File: src/rtl/serial_adder_ctrl.sv
// serial_adder_ctrl: bit-serial adder sequencer around a single 1-bit full adder.
// Adds two WIDTH-bit operands plus carry-in LSB first, one bit per clock.
// {cout, sum} is loaded together with the done pulse and holds until the next done.

module serial_adder_ctrl #(
    parameter int unsigned WIDTH = 8
) (
    input  logic             clk,
    input  logic             rst_n,
    input  logic             start,
    input  logic [WIDTH-1:0] a,
    input  logic [WIDTH-1:0] b,
    input  logic             cin,
    output logic             ready,
    output logic             busy,
    output logic             done,
    output logic [WIDTH-1:0] sum,
    output logic             cout
);

    localparam int unsigned CNT_W = $clog2(WIDTH + 1);
    localparam logic [CNT_W-1:0] LAST_BIT = CNT_W'(WIDTH - 1);

    localparam logic [1:0] IDLE = 2'd0;
    localparam logic [1:0] RUN  = 2'd1;
    localparam logic [1:0] DONE = 2'd2;

    logic [1:0]       state;
    logic [1:0]       state_nxt;
    logic [WIDTH-1:0] a_sh;
    logic [WIDTH-1:0] b_sh;
    logic [WIDTH-1:0] acc;
    logic [WIDTH-1:0] acc_nxt;
    logic             c;
    logic [CNT_W-1:0] cnt;
    logic             fa_s;
    logic             fa_c;

    // Shared full adder and the accumulator with the new sum bit entering at the MSB.
    always_comb begin
        fa_s    = a_sh[0] ^ b_sh[0] ^ c;
        fa_c    = (a_sh[0] & b_sh[0]) | (b_sh[0] & c) | (c & a_sh[0]);
        acc_nxt = (acc >> 1) | (WIDTH'(fa_s) << (WIDTH - 1));
    end

    // Next-state logic: one accept from IDLE, WIDTH RUN cycles, one DONE cycle.
    always_comb begin
        state_nxt = state;
        case (state)
            IDLE:    if (start) state_nxt = RUN;
            RUN:     if (cnt == LAST_BIT) state_nxt = DONE;
            DONE:    state_nxt = IDLE;
            default: state_nxt = IDLE;
        endcase
    end

    // State register with status outputs decoded from the next state so they are flops.
    always_ff @(posedge clk) begin
        if (!rst_n) begin
            state <= IDLE;
            ready <= 1'b1;
            busy  <= 1'b0;
            done  <= 1'b0;
        end else begin
            state <= state_nxt;
            ready <= (state_nxt == IDLE);
            busy  <= (state_nxt != IDLE);
            done  <= (state_nxt == DONE);
        end
    end

    // Operand shifters, carry, bit counter and result register.
    always_ff @(posedge clk) begin
        if (!rst_n) begin
            a_sh <= '0;
            b_sh <= '0;
            acc  <= '0;
            c    <= 1'b0;
            cnt  <= '0;
            sum  <= '0;
            cout <= 1'b0;
        end else begin
            case (state)
                IDLE: begin
                    if (start) begin
                        a_sh <= a;
                        b_sh <= b;
                        c    <= cin;
                        acc  <= '0;
                        cnt  <= '0;
                    end
                end
                RUN: begin
                    a_sh <= a_sh >> 1;
                    b_sh <= b_sh >> 1;
                    c    <= fa_c;
                    acc  <= acc_nxt;
                    cnt  <= cnt + CNT_W'(1);
                    // Final bit: publish the result on the edge that enters DONE.
                    if (cnt == LAST_BIT) begin
                        sum  <= acc_nxt;
                        cout <= fa_c;
                    end
                end
                default: ;
            endcase
        end
    end

endmodule

File: config.mk
export PLATFORM = ihp-sg13g2
export DESIGN_NAME = serial_adder_ctrl
export DESIGN_NICKNAME = d
export VERILOG_FILES = /design/src/rtl/serial_adder_ctrl.sv
export SDC_FILE = /design/constraint.sdc
export NUM_CORES = 1
export LEC_CHECK = 0
export ABC_AREA = 1
export BUFFER_PORTS_ARGS = -buffer_cell sg13g2_buf_2
export CORE_MARGIN = 18
export CORE_UTILIZATION = 57
export DETAILED_ROUTE_END_ITERATION = 6
export GPL_TIMING_DRIVEN = 0
export PLACE_DENSITY = 0.89
export SLEW_MARGIN = 5
export SYNTH_ARGS = -nofsm -noshare
export SYNTH_HDL_FRONTEND = slang
export SYNTH_SLANG_ARGS = --single-unit
File: constraint.sdc
create_clock -name clk -period 3.05 [get_ports clk]
set_clock_uncertainty 0.2 [all_clocks]
set_input_delay 0.305 -clock clk [delete_from_list [all_inputs] [get_ports clk]]
set_output_delay 0.305 -clock clk [all_outputs]
set_load 0.01 [all_outputs]
File: ihp-sg13g2_excerpts/config.mk
# Some lines of ihp-sg13g2/config.mk
# The design's config.mk overrides what is set with ?=.
export DONT_USE_CELLS += \
sg13g2_lgcp_1 \
sg13g2_sighold \
sg13g2_slgcp_1 \
sg13g2_dfrbp_2
export IO_PLACER_V ?= Metal2
export IO_PLACER_H ?= Metal3
export MIN_ROUTING_LAYER    ?= Metal2
export MAX_ROUTING_LAYER    ?= Metal5
File: ihp-sg13g2_excerpts/tech.lef
# Some lines of ihp-sg13g2/lef/sg13g2_tech.lef
LAYER Metal1
  TYPE ROUTING ;
  DIRECTION HORIZONTAL ;
  PITCH 0.42 ;
  WIDTH 0.16 ;
END Metal1
LAYER Metal2
  TYPE ROUTING ;
  DIRECTION VERTICAL ;
  PITCH 0.48 ;
  WIDTH 0.20 ;
END Metal2
LAYER Metal3
  TYPE ROUTING ;
  DIRECTION HORIZONTAL ;
  PITCH 0.42 ;
  WIDTH 0.20 ;
END Metal3
LAYER Metal4
  TYPE ROUTING ;
  DIRECTION VERTICAL ;
  PITCH 0.48 ;
  WIDTH 0.20 ;
END Metal4
LAYER Metal5
  TYPE ROUTING ;
  DIRECTION HORIZONTAL ;
  PITCH 0.42 ;
  WIDTH 0.20 ;
END Metal5
# Some lines of ihp-sg13g2/lef/sg13g2_stdcell.lef
SITE CoreSite
  CLASS CORE ;
  SIZE 0.48 BY 3.78 ;
END CoreSite
File: ihp-sg13g2_excerpts/setRC.tcl
# Some lines of ihp-sg13g2/setRC.tcl
# Resistance in kohm and capacitance in pF, per um of wire. Final timing uses extracted values instead.
set_layer_rc -layer Metal2 -resistance 2.53519E-03 -capacitance 1.69121E-04
set_layer_rc -layer Metal3 -resistance 1.54329E-03 -capacitance 1.82832E-04
set_layer_rc -layer Metal4 -resistance 6.31424E-04 -capacitance 1.66454E-04
set_layer_rc -layer Metal5 -resistance 6.84051E-04 -capacitance 8.57431E-05
set_wire_rc -signal -resistance 2.07259E-03 -capacitance 1.73072E-04
set_wire_rc -clock -resistance 2.48603E-03 -capacitance 1.44812E-04
File: ihp-sg13g2_excerpts/cells.lib
/* Excerpt of the cell library that the flow read, with its values unchanged. Cells: for some kinds
   of gate, the type with the most instances after synthesis of the first run. Some cells of the
   worst setup path after synthesis of the first run are included. Delay tables are given for some
   arcs of that path, cut to the rows and columns near its slews and loads. Of an arc's conditions,
   only those that set its delay on the path are kept. Everything else is left out. */
/* ihp-sg13g2/lib/sg13g2_stdcell_typ_1p20V_25C.lib */
library (sg13g2_stdcell_typ_1p20V_25C) {
  delay_model : table_lookup;
  capacitive_load_unit (1,pf);
  leakage_power_unit : "1pW";
  time_unit : "1ns";
  voltage_unit : "1V";
  nom_temperature : 25;
  nom_voltage : 1.2;
  operating_conditions (sg13g2_stdcell_typ_1p20V_25C) {
    process : 1;
    temperature : 25;
    voltage : 1.2;
  }
  lu_table_template (TIMING_DELAY_7x7ds1) {
    variable_1 : input_net_transition;
    variable_2 : total_output_net_capacitance;
  }
  cell (sg13g2_buf_8) {
    area : 23.5872;
    pin (X) {
      direction : "output";
      function : "A";
      timing () {
        related_pin : "A";
        timing_sense : positive_unate;
        timing_type : combinational;
        cell_rise (TIMING_DELAY_7x7ds1) {
          index_1 ("0.0966, 0.174");
          index_2 ("0.001, 0.1872");
          values ( \
            "0.0936785, 0.167695", \
            "0.118276, 0.194256" \
          );
        }
      }
    }
    pin (A) {
      direction : "input";
      capacitance : 0.00856578;
      rise_capacitance : 0.00870885;
      fall_capacitance : 0.00842272;
    }
  }
  cell (sg13g2_dfrbpq_1) {
    area : 48.9888;
    cell_leakage_power : 510.516;
    pin (Q) {
      direction : "output";
      function : "IQ";
    }
    pin (CLK) {
      direction : "input";
      capacitance : 0.00276968;
      rise_capacitance : 0.00296935;
      fall_capacitance : 0.00253673;
    }
    pin (D) {
      direction : "input";
      capacitance : 0.00141962;
      rise_capacitance : 0.00140953;
      fall_capacitance : 0.00142972;
    }
    pin (RESET_B) {
      direction : "input";
      capacitance : 0.00508666;
      rise_capacitance : 0.00509659;
      fall_capacitance : 0.00507838;
    }
    ff (IQ,IQN) {
      clear : "RESET_B'";
      clocked_on : "CLK";
      next_state : "D";
    }
  }
  cell (sg13g2_inv_2) {
    area : 7.2576;
    pin (Y) {
      direction : "output";
      function : "!(A)";
      timing () {
        related_pin : "A";
        timing_sense : negative_unate;
        timing_type : combinational;
        cell_fall (TIMING_DELAY_7x7ds1) {
          index_1 ("0.0966, 0.174, 0.3294");
          index_2 ("0.001, 0.0468");
          values ( \
            "0.0342181, 0.117249", \
            "0.0429622, 0.15119", \
            "0.0539328, 0.201876" \
          );
        }
      }
    }
    pin (A) {
      direction : "input";
      capacitance : 0.00567488;
      rise_capacitance : 0.0057764;
      fall_capacitance : 0.00557335;
    }
  }
  cell (sg13g2_nand2_1) {
    area : 7.2576;
    cell_leakage_power : 81.2456;
    pin (Y) {
      direction : "output";
      function : "!(A*B)";
      timing () {
        related_pin : "A";
        timing_sense : negative_unate;
        timing_type : combinational;
        cell_fall (TIMING_DELAY_7x7ds1) {
          index_1 ("0.0186, 0.0966, 0.174");
          index_2 ("0.001, 0.0234");
          values ( \
            "0.0301493, 0.124142", \
            "0.0529312, 0.165599", \
            "0.0657727, 0.201198" \
          );
        }
      }
    }
    pin (A) {
      direction : "input";
      capacitance : 0.00288593;
      rise_capacitance : 0.00292764;
      fall_capacitance : 0.00284422;
    }
    pin (B) {
      direction : "input";
      capacitance : 0.00297812;
      rise_capacitance : 0.00309603;
      fall_capacitance : 0.0028602;
    }
  }
  cell (sg13g2_nor2_2) {
    area : 10.8864;
    pin (Y) {
      direction : "output";
      function : "!(A+B)";
      timing () {
        related_pin : "B";
        timing_sense : negative_unate;
        timing_type : combinational;
        cell_rise (TIMING_DELAY_7x7ds1) {
          index_1 ("0.0186, 0.0966");
          index_2 ("0.0234, 0.039, 0.0648");
          values ( \
            "0.0993172, 0.144975, 0.219761", \
            "0.133242, 0.179925, 0.255235" \
          );
        }
      }
    }
    pin (A) {
      direction : "input";
      capacitance : 0.00580332;
      rise_capacitance : 0.0057576;
      fall_capacitance : 0.00584904;
    }
    pin (B) {
      direction : "input";
      capacitance : 0.00560432;
      rise_capacitance : 0.00575112;
      fall_capacitance : 0.00545751;
    }
  }
  cell (sg13g2_o21ai_1) {
    area : 9.072;
    cell_leakage_power : 126.64;
    pin (Y) {
      direction : "output";
      function : "!((A1+A2)*B1)";
      timing () {
        related_pin : "A2";
        timing_sense : negative_unate;
        timing_type : combinational;
        cell_rise (TIMING_DELAY_7x7ds1) {
          index_1 ("0.0186, 0.0966");
          index_2 ("0.001, 0.0234");
          values ( \
            "0.0584838, 0.216364", \
            "0.0878974, 0.251992" \
          );
        }
      }
      timing () {
        related_pin : "B1";
        timing_sense : negative_unate;
        timing_type : combinational;
        when : "(!A1 * A2)";
        cell_rise (TIMING_DELAY_7x7ds1) {
          index_1 ("0.0186, 0.0966");
          index_2 ("0.001, 0.0234");
          values ( \
            "0.0262113, 0.103863", \
            "0.049992, 0.147256" \
          );
        }
      }
    }
    pin (A1) {
      direction : "input";
      capacitance : 0.00337155;
      rise_capacitance : 0.00346418;
      fall_capacitance : 0.00327892;
    }
    pin (A2) {
      direction : "input";
      capacitance : 0.0033406;
      rise_capacitance : 0.00352754;
      fall_capacitance : 0.00315366;
    }
    pin (B1) {
      direction : "input";
      capacitance : 0.00320963;
      rise_capacitance : 0.00329962;
      fall_capacitance : 0.00311964;
    }
  }
}
# After elaboration in Yosys (flattened, before gate mapping)
# Index checks and enable logic that the tools add are counted.
# classes
n_reduce_logical,6
mux,13
add_sub_neg,1
bitwise_logic,8
eq_ne,4
# ops
operator,n
$pmux 8 s2,3
$mux 8,3
$or 7x8->8,1
$pmux 4 s2,1
$add 4x1->4 const B,1
$eq 4x3->1 const B,1
$logic_not 2->1,2
$mux 2,2
$mux 4,1
$pmux 2 s2,1
$reduce_and 2->1,2
$reduce_bool 2->1,2
$and 1x1->1,3
$eq 2x1->1 const B,1
$eq 2x2->1 const B,1
$ne 2x2->1 const B,1
$or 1x1->1,2
$pmux 1 s2,1
$xor 1x1->1,2
$mux 1,1
# totals
reg_bits,43
input_bits,20
out_inout_bits,12
word_cells,43

# Depth between registers and ports, before layout
# Gate-level depths: netlist of the first run.
# depth
ltp_word,4
mapped_depth,7
ltp_nobuf,7

# Worst setup path after synthesis of the first run
# OpenSTA, ideal clock, no wires.
# synth_path
kind,input port to flip-flop
from,in start
to,reg b_sh[4]
setup_time_ns,0.128
t_arrival_ns,0.926
slack_ns,1.796
required_ns,2.722
n_path_buf,1
stages,6
cell_sequence,o21ai_1 -> inv_2 -> nor2_2 -> buf_8 -> nand2_1 -> o21ai_1
# synth_via
elab_chain_len,2
# synth_rtl
element,line_no,text
"start, declared",10,"input logic start,"
$ne 2x2->1 (no line),n/a,
$reduce_and 2->1 (no line),n/a,
"end signal, assigned",95,b_sh <= b_sh >> 1;
"end, declared",31,logic [WIDTH-1:0] b_sh;
# Every way passes these cells.
# A chain may end at the register's enable or synchronous reset.

# Worst setup path after layout of the first run
# layout_path
from,reg state[0]
to,reg a_sh[2]
# layout_via
elab_chain_len,3
# layout_rtl
element,line_no,text
"start, declared",28,logic [1:0] state;
"start signal, assigned",65,state <= state_nxt;
$eq 2x1->1 / $logic_not 2->1 (equally long branches),83,case (state)
$reduce_bool 2->1 (no line) / $ne 2x2->1 (equally long branches),n/a,
$reduce_and 2->1 (no line),n/a,
"end signal, assigned",94,a_sh <= a_sh >> 1;
"end, declared",30,logic [WIDTH-1:0] a_sh;
# Several ways; a longest one is shown, not always the timed one.

# Cells and area after synthesis of the first run, for the excerpt's cell types
# synth_cells_by_type
lib_cell,n,total_area_um2
nand2_1,48,348.4
dfrbpq_1,41,2008.5
o21ai_1,38,344.7
inv_2,2,14.5
buf_8,1,23.6
nor2_2,1,10.9
types not in the excerpt (11),84,662.1
all cells,215,3412.8

# Worst setup path after synthesis of the first run, arc by arc
# OpenSTA, ideal clock, no wires.
# synth_launch
kind,input port to flip-flop
input_arrival_ns,0.3050
# synth_path_arcs
lib_cell,pins,edge_in_out,input_slew_ns,fanout,load_cap_pF,arc_delay_ns
o21ai_1,A2->Y,fall->rise,0.0000,6,0.0215,0.1949
inv_2,A->Y,rise->fall,0.2442,3,0.0140,0.0836
nor2_2,B->Y,fall->rise,0.0625,8,0.0320,0.1441
buf_8,A->X,rise->rise,0.1507,10,0.0293,0.1223
nand2_1,A->Y,rise->fall,0.0340,1,0.0031,0.0439
o21ai_1,B1->Y,fall->rise,0.0333,1,0.0014,0.0322
# synth_path_end
t_arrival_ns,0.9260
required_ns,2.7223
slack_ns,1.7964

==> results of run 1 <==
-- final cells by class --
class	count	share of cell area (%)
flip-flops and latches	41	47.8
multi-input cells	146	28.7
repair buffers	38	7.90
tie cells	41	7.08
clock buffers	9	3.11
inverters	19	2.55
plain buffers	8	1.94
clock inverters	7	0.906
-- Yosys cell counts --
library cell  instances  share of area (%)
nand2_1              48                 10
dfrbpq_1             41                 59
o21ai_1              38                 10
nor2_1               21                4.5
inv_1                17                2.7
nand2b_1             16                4.3
nand3_1              15                4.0
buf_2                 4                1.1
a22oi_1               3               0.95
buf_1                 3               0.64
a21oi_1               2               0.53
inv_2                 2               0.43
buf_8                 1               0.69
nand2_2               1               0.32
nor2_2                1               0.32
nor2b_1               1               0.27
tiehi                 1               0.21
-- flip-flops by register name (all words and copies together) (netlist names) --
signal  flops
cnt         4
cout        1
acc         7
ready       1
a_sh        8
state       1
busy        1
sum         8
c           1
b_sh        8
done        1
-- kinds of logic (layout without fill, tap and decap cells) --
kind of cell	Yosys count	count (layout)	synth area share (%)
other	1	41	0.213
AO/OA/AOI/OAI	43	43	11.6
AND/OR/NAND/NOR	103	103	23.8
buffers and inverters	27	81	5.53
flip-flops	41	41	58.9
-- power groups by stage --
stage / combinational, uW / sequential, uW / clock, uW
2_1_floorplan: 47.4 / 768 / 0
3_3_place_gp: 66.1 / 768 / 0
3_5_place_dp: 71.6 / 769 / 0
4_1_cts: 72.3 / 760 / 245
5_1_grt: 82.4 / 761 / 264
6_report: 73.4 / 761 / 237
-- routing by layer --
| metal | track usage, % | up-vias | wire length (um) |
|---|---|---|---|
| Metal2 | 19.0 | 700 | 3400 |
| Metal1 | - | 866 | - |
| Metal3 | 9.80 | 33 | 2370 |
| Metal5 | 0 | - | 21 |
| Metal4 | 0 | 2 | 155 |
-- placed cells by master (no fill, tap or decap) --
cell and count:
nand3_1 15, nor2_2 1, nand2_2 1, a22oi_1 3
buf_8 1, nor2_1 21, nand2b_1 16, nor2b_1 1
buf_1 10, o21ai_1 38, inv_1 24, tiehi 41
nand2_1 48, inv_2 2, buf_4 9, a21oi_1 2
dfrbpq_1 41, buf_2 35
-- critical path, delay by kind of cell, from the launching register on --
family	cells	cell delay, ps
AOI/OAI and AO/OA	2	370
buffers and inverters	3	400
DFF	1	190
and+or+nand+nor	2	270
-- stage by stage --
| stage | worst slack, ps | util [%] | std cells | power [uW] | area [um2] |
|---|---|---|---|---|---|
| 6_report | 1470 | 72.4 | 309 | 1070 | 4200 |
| 4_1_cts | 1480 | 72.4 | 309 | 1080 | 4200 |
| 3_3_place_gp | 1550 | 68.6 | 286 | 835 | 3980 |
| 3_5_place_dp | 1360 | 69.5 | 293 | 841 | 4040 |
| 5_1_grt | 1330 | 72.4 | 309 | 1110 | 4200 |
| 2_1_floorplan | 1800 | - | 255 | 815 | 3700 |
-- how the worst max path moves through the flow --
stage / startpoint / slack (ps) / to / cells past startpoint
detailed placement: start / 1360 / a_sh[1]$_SDFFE_PN0P_ / 8
CTS: state[0]$_SDFF_PN0_ / 1480 / a_sh[1]$_SDFFE_PN0P_ / 7
global route: state[0]$_SDFF_PN0_ / 1330 / a_sh[1]$_SDFFE_PN0P_ / 8
floorplan: start / 1800 / b_sh[4]$_SDFFE_PN0P_ / 6
finish: state[0]$_SDFF_PN0_ / 1470 / a_sh[2]$_SDFFE_PN0P_ / 7
global placement: start / 1550 / b_sh[7]$_SDFFE_PN0P_ / 6
==> flow_summary.yaml, run 1 <==
worst_hold_path:
  min-delay-start: "a[7]"
  hold_path.class: "in -> reg"
  min_delay_path_depth: 3
  holdPathEnd: "a_sh[7]$_SDFFE_PN0P_"
setup_path:
  cp_slowest_cell: "o21ai_1"
  crit_required_ps: 2940
  reg2reg_from: "state[0]$_SDFF_PN0_"
  reg2regPathDepth: 7
  r2r_setup_slack_ps: 1470
  critPathArrivalTime_ps: 1460
  path_class: "reg -> reg"
  critPathLaunchType: "flop"
  end_kind: "flop"
  r2r-end: "a_sh[2]$_SDFFE_PN0P_"
  cp_max_fo: 8
  cpMostUsedCell: "o21ai_1"
  critical_path.cell_chain: "o21ai_1 -> inv_2 -> nor2_2 -> buf_8 -> buf_1 -> nand2_1 -> o21ai_1"
  max_stage_delay_ps: 310
synthesis:
  yosysWarnings: 1
  ys_seq_elements: 41
  yosysSeqAreaShare_pct: 58.9
  synth.avg_cell_area_um2: 15.9
  netlist_area_um2: 3410
  synth_cell_types: 17
  syn_inst: 215
grt:
  grt_pass1_wl_mm: 9.53
  grt_pass1_vias: 1650
  grt_max_degree: 9
  grtUsageTotal_pct: 6.92
  antenna_found_initial: 0
  overflow: 0
power:
  p_int_uw: 897
  power.density_nw_per_um2: 255
  clockPowerShare_pct: 22.2
  pwr-share-comb_pct: 6.9
  peakVddDrop_uv: 3910
  switchingPower_uw: 175
  pwr-share-seq_pct: 71.0
  switching_share_pct: 16.3
  p_leak_uw: 0.120
floorplan:
  well_tap_count: 0
  initial_core_util_pct: 58.8
  die_area_um2: 12900
  die_w_um: 113
  core_area_um2: 5810
  pin_count: 32
  die_h_um: 113
  rows: 20
drt:
  wl_per_cell_um: 19.2
  remaining_drc_errors: 0
  vias: 1601
  dr.pass1.iters: 4
  drtIter0Drc: 98
  drtAntennaViolNets: 0
  wl_mm: 5.95
  vias_per_cell: 5.18
job:
  max_cap_violations: 0
final_layout:
  final_nets: 324
  drive_gt1_share_pct: 15.9
  ff_latch_area_um2: 2010
  fill_cells: 283
  area_growth_pct: 23.2
  antennaDiodeCount: 0
  multi_input_area_um2: 1210
clock_network:
  cts.path.max_buffers: 2
  cts_resized: 0
  path_clk_slew_ps: 40
  cts_root_buf: "buf_4"
  post-cts-setup-buffers: 0
  cts_buffers: 9
  clock_sink_count: 41
  cts_hold_buffers: 0
  cts_tree: "built"
  clkLatencyLatePin_ps: 220
  cts-htree-levels: 3
sta:
  worst_pin_slew_ps: 358
  drv_slew: 0
  max_slew_margin_pct: 85.7
  period_share_pct: 51.7
  timing.hold.ws_ps: 53.8
  setup_viol: 0
  finalCriticalPeriod_ps: 1580
  drv_fanout: 0
  max_freq_ghz: 0.635
  finalHoldViolations: 0
  fin_setup_tns_ps: 0
  rsz0062_at_grt: "false"
placed_design:
  port_buffers: 31
  hpwl_mm: 4.51
  gp_congestion: 0.470
run_status:
  outcome: "finished, final reports clean"
Power figures use the tool's default switching activity.
==> run 2, diff against run 1 <==
--- a/config.mk
+++ b/config.mk
@@ -8,10 +8,10 @@
 export ABC_AREA = 1
 export BUFFER_PORTS_ARGS = -buffer_cell sg13g2_buf_2
 export CORE_MARGIN = 18
-export CORE_UTILIZATION = 57
+export CORE_UTILIZATION = 50
 export DETAILED_ROUTE_END_ITERATION = 6
 export GPL_TIMING_DRIVEN = 0
-export PLACE_DENSITY = 0.89
+export PLACE_DENSITY = 0.83
 export SLEW_MARGIN = 5
 export SYNTH_ARGS = -nofsm -noshare
 export SYNTH_HDL_FRONTEND = slang
==> constraint.sdc (replaced) <==
create_clock -name clk -period 1.4 [get_ports clk]
set_clock_uncertainty 0.2 [all_clocks]
set_input_delay 0.14 -clock clk [delete_from_list [all_inputs] [get_ports clk]]
set_output_delay 0.14 -clock clk [all_outputs]
set_load 0.01 [all_outputs]
==> flow_summary.yaml, run 2 (synthesized netlist as in run 1, its figures left out) <==
placed_design:
  port_buffers: 31
  hpwl_mm: 4.59
  gp_congestion: 0.464
  pre_cts_ws_ps: -121
  dp_cells: 293
setup_path:
  critPathArrivalTime_ps: 1210
  crit_family: "buffers and inverters"
  cp_slowest_cell: "dfrbpq_1"
  cp_max_fo: 8
  critical_path.cell_chain: "o21ai_1 -> inv_2 -> nor2_2 -> buf_8 -> buf_1 -> nand2_1 -> o21ai_1"
  critPathLaunchType: "flop"
  path_class: "reg -> reg"
  end_kind: "flop"
  cp_num_buf_inv: 3
  crit_required_ps: 1290
  cpMostUsedCell: "o21ai_1"
  max_stage_delay_ps: 200
power:
  power.density_nw_per_um2: 522
  switchingPower_uw: 395
  pwr-share-seq_pct: 69.5
  pwr-share-comb_pct: 8.4
  switching_share_pct: 16.6
  p_int_uw: 1990
  p_leak_uw: 0.153
  peakVddDrop_uv: 5910
  clockPowerShare_pct: 22.1
final_layout:
  fin_cells: 331
  area_growth_pct: 33.8
  drive_gt1_share_pct: 16.9
  final_nets: 346
  antennaDiodeCount: 0
  reg_top3: "a_sh: 8 flops, b_sh: 8 flops, sum: 8 flops"
  final_cell_mix: "nand2_1 (48), dfrbpq_1 (41), tiehi (41)"
  final_util_pct: 70.1
  mostFrequentLayoutCell: "nand2_1"
floorplan:
  die_h_um: 119
  pin_count: 32
  die_area_um2: 14100
  core_area_um2: 6520
  die_w_um: 119
  well_tap_count: 0
  rows: 21
  initial_core_util_pct: 52.4
drt:
  wl_per_cell_um: 19.2
  vias_per_cell: 5.03
  wl_metal2_mm: 3.75
  dr.pass1.iters: 4
  wl_mm: 6.35
  drtAntennaViolNets: 0
  vias: 1664
  wl_metal3_mm: 2.42
  remaining_drc_errors: 0
  drtIter0Drc: 103
  dr_wl_metal4_um: 172
worst_hold_path:
  hold_path.class: "in -> reg"
grt:
  grt_max_degree: 9
  antenna_found_initial: 0
  grt_pass1_wl_mm: 9.81
  grtUsageTotal_pct: 6.41
  grt_pass1_vias: 1640
  overflow: 0
sta:
  finalCriticalPeriod_ps: 1310
  setup_viol: 0
  drv_slew: 0
  drv_fanout: 0
  finalHoldViolations: 0
  max_slew_margin_pct: 88.1
  max_freq_ghz: 0.761
  rsz0062_at_grt: "false"
  fin_setup_tns_ps: 0
  period_share_pct: 93.9
  worst_pin_slew_ps: 299
  final.setup.worst_slack_ps: 85.1
  timing.hold.ws_ps: 4.21
clock_network:
  clkLatencyLatePin_ps: 220
  cts_tree: "built"
  cts_root_buf: "buf_4"
  cts_buffers: 9
  path_clk_slew_ps: 40
  clock_sink_count: 41
  cts-htree-levels: 3
  cts.path.max_buffers: 2
job:
  max_cap_violations: 0
run_status:
  outcome: "finished, final reports clean"
==> run 2: cell count changes in the layout (fill, tap and decap cells not counted) <==
cell | previous run | this run
nor2_2 | 1 | 3
buf_2 | 35 | 36
nor2_1 | 21 | 19
buf_4 | 9 | 13
dlygate4sd3_1 | 0 | 18
buf_1 | 10 | 9
==> run 2: worst register-to-register path, stage by stage (launching register included) <==
cell	delay, ps
dfrbpq_1	200
o21ai_1	160
inv_2	90
nor2_2	130
buf_8	110
buf_1	160
nand2_1	90
o21ai_1	50
==> run 2: worst paths after layout <==
| path | slack, ps | startpoint | endpoint | cells after the start |
|---|---|---|---|---|
| worst max register to register | 90 | state[0]$_SDFF_PN0_ | b_sh[6]$_SDFFE_PN0P_ | 7 |
| worst min-delay path | 4 | rst_n | b_sh[5]$_SDFFE_PN0P_ | 3 |
| worst max-delay path | 90 | state[0]$_SDFF_PN0_ | b_sh[6]$_SDFFE_PN0P_ | 7 |
| worst min register to register | 90 | b_sh[5]$_SDFFE_PN0P_ | b_sh[5]$_SDFFE_PN0P_ | 2 |
==> run 2: final cells by class <==
class,instances,area [um2]
Fill cell,299,1950
Buffer,8,83.5
Sequential cell,41,2010
Inverter,19,107
Timing Repair Buffer,60,684
Tie cell,41,298
Multi-Input combinational cell,146,1220
Clock buffer,9,131
Clock inverter,7,38.1
==> run 2: layer usage <==
metal	track usage, %	vias up	part of all wire [%]
Metal1	-	910	-
Metal2	18.1	715	59
Metal3	8.78	39	38
Metal4	0	0	2.7
Metal5	0	-	0
==> run 2: timing repair <==
| item | in CTS | in global routing |
|---|---|---|
| setup buffers | 1 | 3 |
| setup endpoints to repair | 16 | 21 |
| hold endpoints to repair | 18 | 0 |
| resized for setup | 5 | 6 |
| hold buffers | 18 | 0 |
| pin swaps | 1 | 1 |
==> run 2: per-stage QoR <==
stage | power [uW] | cell area [um2]
global placement | 1820 | 3980
global route | 2460 | 4570
floorplan | 1780 | 3700
finish | 2380 | 4570
CTS | 2380 | 4520
detailed placement | 1830 | 4040
==> run 2: power by group through the flow <==
| stage | clock network, uW | logic [uW] | registers (uW) |
|---|---|---|---|
| after floorplan | 0 | 103 | 1670 |
| final | 526 | 200 | 1660 |
| after detailed placement | 0 | 155 | 1680 |
| after global placement | 0 | 144 | 1670 |
| after global routing | 587 | 220 | 1660 |
| after CTS | 536 | 190 | 1660 |
==> run 3, diff against run 2 <==
--- a/config.mk
+++ b/config.mk
@@ -8,10 +8,10 @@
 export ABC_AREA = 1
 export BUFFER_PORTS_ARGS = -buffer_cell sg13g2_buf_2
 export CORE_MARGIN = 18
-export CORE_UTILIZATION = 50
+export CORE_UTILIZATION = 30
 export DETAILED_ROUTE_END_ITERATION = 6
 export GPL_TIMING_DRIVEN = 0
-export PLACE_DENSITY = 0.83
+export PLACE_DENSITY = 0.56
 export SLEW_MARGIN = 5
 export SYNTH_ARGS = -nofsm -noshare
 export SYNTH_HDL_FRONTEND = slang
==> flow_summary.yaml, run 3 (synthesized netlist as in run 1, its figures left out) <==
run_status:
  outcome: "finished, final reports clean"
final_layout:
  reg_top3: "a_sh: 8 flops, b_sh: 8 flops, sum: 8 flops"
  drive_gt1_share_pct: 16.8
  area_growth_pct: 38.3
  mostFrequentLayoutCell: "nand2_1"
  final_nets: 361
  final_cell_mix: "nand2_1 (48), dfrbpq_1 (41), tiehi (41)"
  antennaDiodeCount: 0
sta:
  max_slew_margin_pct: 88.6
  finalHoldViolations: 0
  timing.hold.ws_ps: 13.9
  setup_viol: 0
  rsz0062_at_grt: "false"
  worst_pin_slew_ps: 286
  max_freq_ghz: 0.778
  fin_setup_tns_ps: 0
  period_share_pct: 91.8
  drv_slew: 0
  finalCriticalPeriod_ps: 1290
  final.setup.worst_slack_ps: 114
  drv_fanout: 0
setup_path:
  reg2reg_from: "state[0]$_SDFF_PN0_"
  r2r_setup_slack_ps: 110
  crit_required_ps: 1320
  cp_max_fo: 8
  end_kind: "flop"
  critPathArrivalTime_ps: 1200
  startpoint: "state[0]$_SDFF_PN0_"
  critPathLaunchType: "flop"
  path_class: "reg -> reg"
floorplan:
  well_tap_count: 0
  die_area_um2: 20400
  pin_count: 32
  initial_core_util_pct: 31.5
  core_area_um2: 10800
  rows: 27
  die_w_um: 143
  die_h_um: 143
job:
  max_cap_violations: 0
grt:
  antenna_found_initial: 0
  grtUsageTotal_pct: 4.79
  grt_pass1_vias: 1767
  overflow: 0
  grt_pass1_wl_mm: 10.4
  grt_max_degree: 9
clock_network:
  clock_sink_count: 41
  path_clk_slew_ps: 40
  cts_root_buf: "buf_4"
  cts.path.max_buffers: 2
  cts-htree-levels: 3
  clkLatencyLatePin_ps: 230
  cts_buffers: 9
  cts_tree: "built"
drt:
  wl_metal3_mm: 2.97
  dr_wl_metal4_um: 45
  wl_metal2_mm: 3.45
  drtIter0Drc: 47
  vias: 1642
  wl_mm: 6.46
  dr.pass1.iters: 4
  remaining_drc_errors: 0
  wl_per_cell_um: 18.7
  drtAntennaViolNets: 0
  highest-signal-layer: "Metal4"
  vias_per_cell: 4.75
placed_design:
  port_buffers: 31
  pre_cts_ws_ps: -152
  hpwl_mm: 4.69
  gp_congestion: 0.470
worst_hold_path:
  hold_path.class: "in -> reg"
  min-delay-start: "rst_n"
power:
  power.density_nw_per_um2: 507
  p_leak_uw: 0.406
  peakVddDrop_uv: 4740
[run 3: cell count changes in the layout (fill, tap and decap cells not counted)]
cell           delta
buf_2             +1
buf_1             +9
buf_4             +1
dlygate4sd3_1     +4
[run 3: final timing paths]
kind                           to  cells after the start
min           sum[6]$_SDFFE_PN0P_                      4
min reg2reg  b_sh[2]$_SDFFE_PN0P_                      2
max reg2reg  b_sh[6]$_SDFFE_PN0P_                      9
max          b_sh[6]$_SDFFE_PN0P_                      9
[run 3: per-stage QoR]
step           power [uW]  cells  instance area [um2]  util, %
2_1_floorplan        1780    255                 3700        -
3_3_place_gp         1820    286                 3980     36.8
3_5_place_dp         1830    293                 4040     37.3
4_1_cts              2400    331                 4570     42.2
5_1_grt              2500    346                 4720     43.6
6_report             2390    346                 4720     43.6
[run 3: routing by layer]
layer	up-vias	GRT usage, %
Metal1	943	-
Metal2	691	11.2
Metal3	8	8.29
Metal4	0	0
Metal5	-	0
[run 3: worst max-delay path, stage by stage, from the launching register on]
cell and delay (ps):
dfrbpq_1 210, inv_1 50, nor2_2 70, buf_2 100
buf_4 120, buf_2 110, buf_4 120, nand2_1 70
o21ai_1 50, o21ai_1 70
[run 3: cell type report]
class                           count  area, um2
Tie cell                           41        298
Clock inverter                      7       38.1
Fill cell                         670       6110
Multi-Input combinational cell    146       1220
Buffer                              8       85.3
Timing Repair Buffer               75        836
Inverter                           19        107
Clock buffer                        9        131
Sequential cell                    41       2010
[run 3: what timing repair did]
action,in CTS,in global routing
pin swaps,1,3
setup buffers,1,14
resized for setup,7,7
hold endpoints to repair,21,1
setup endpoints to repair,20,22
hold buffers,21,1
[run 3: where the power goes]
| part | switching (uW) | internal (uW) |
|---|---|---|
| sequential | 16.0 | 1640 |
| clock | 272 | 251 |
| combinational | 104 | 109 |
| total | 392 | 2000 |
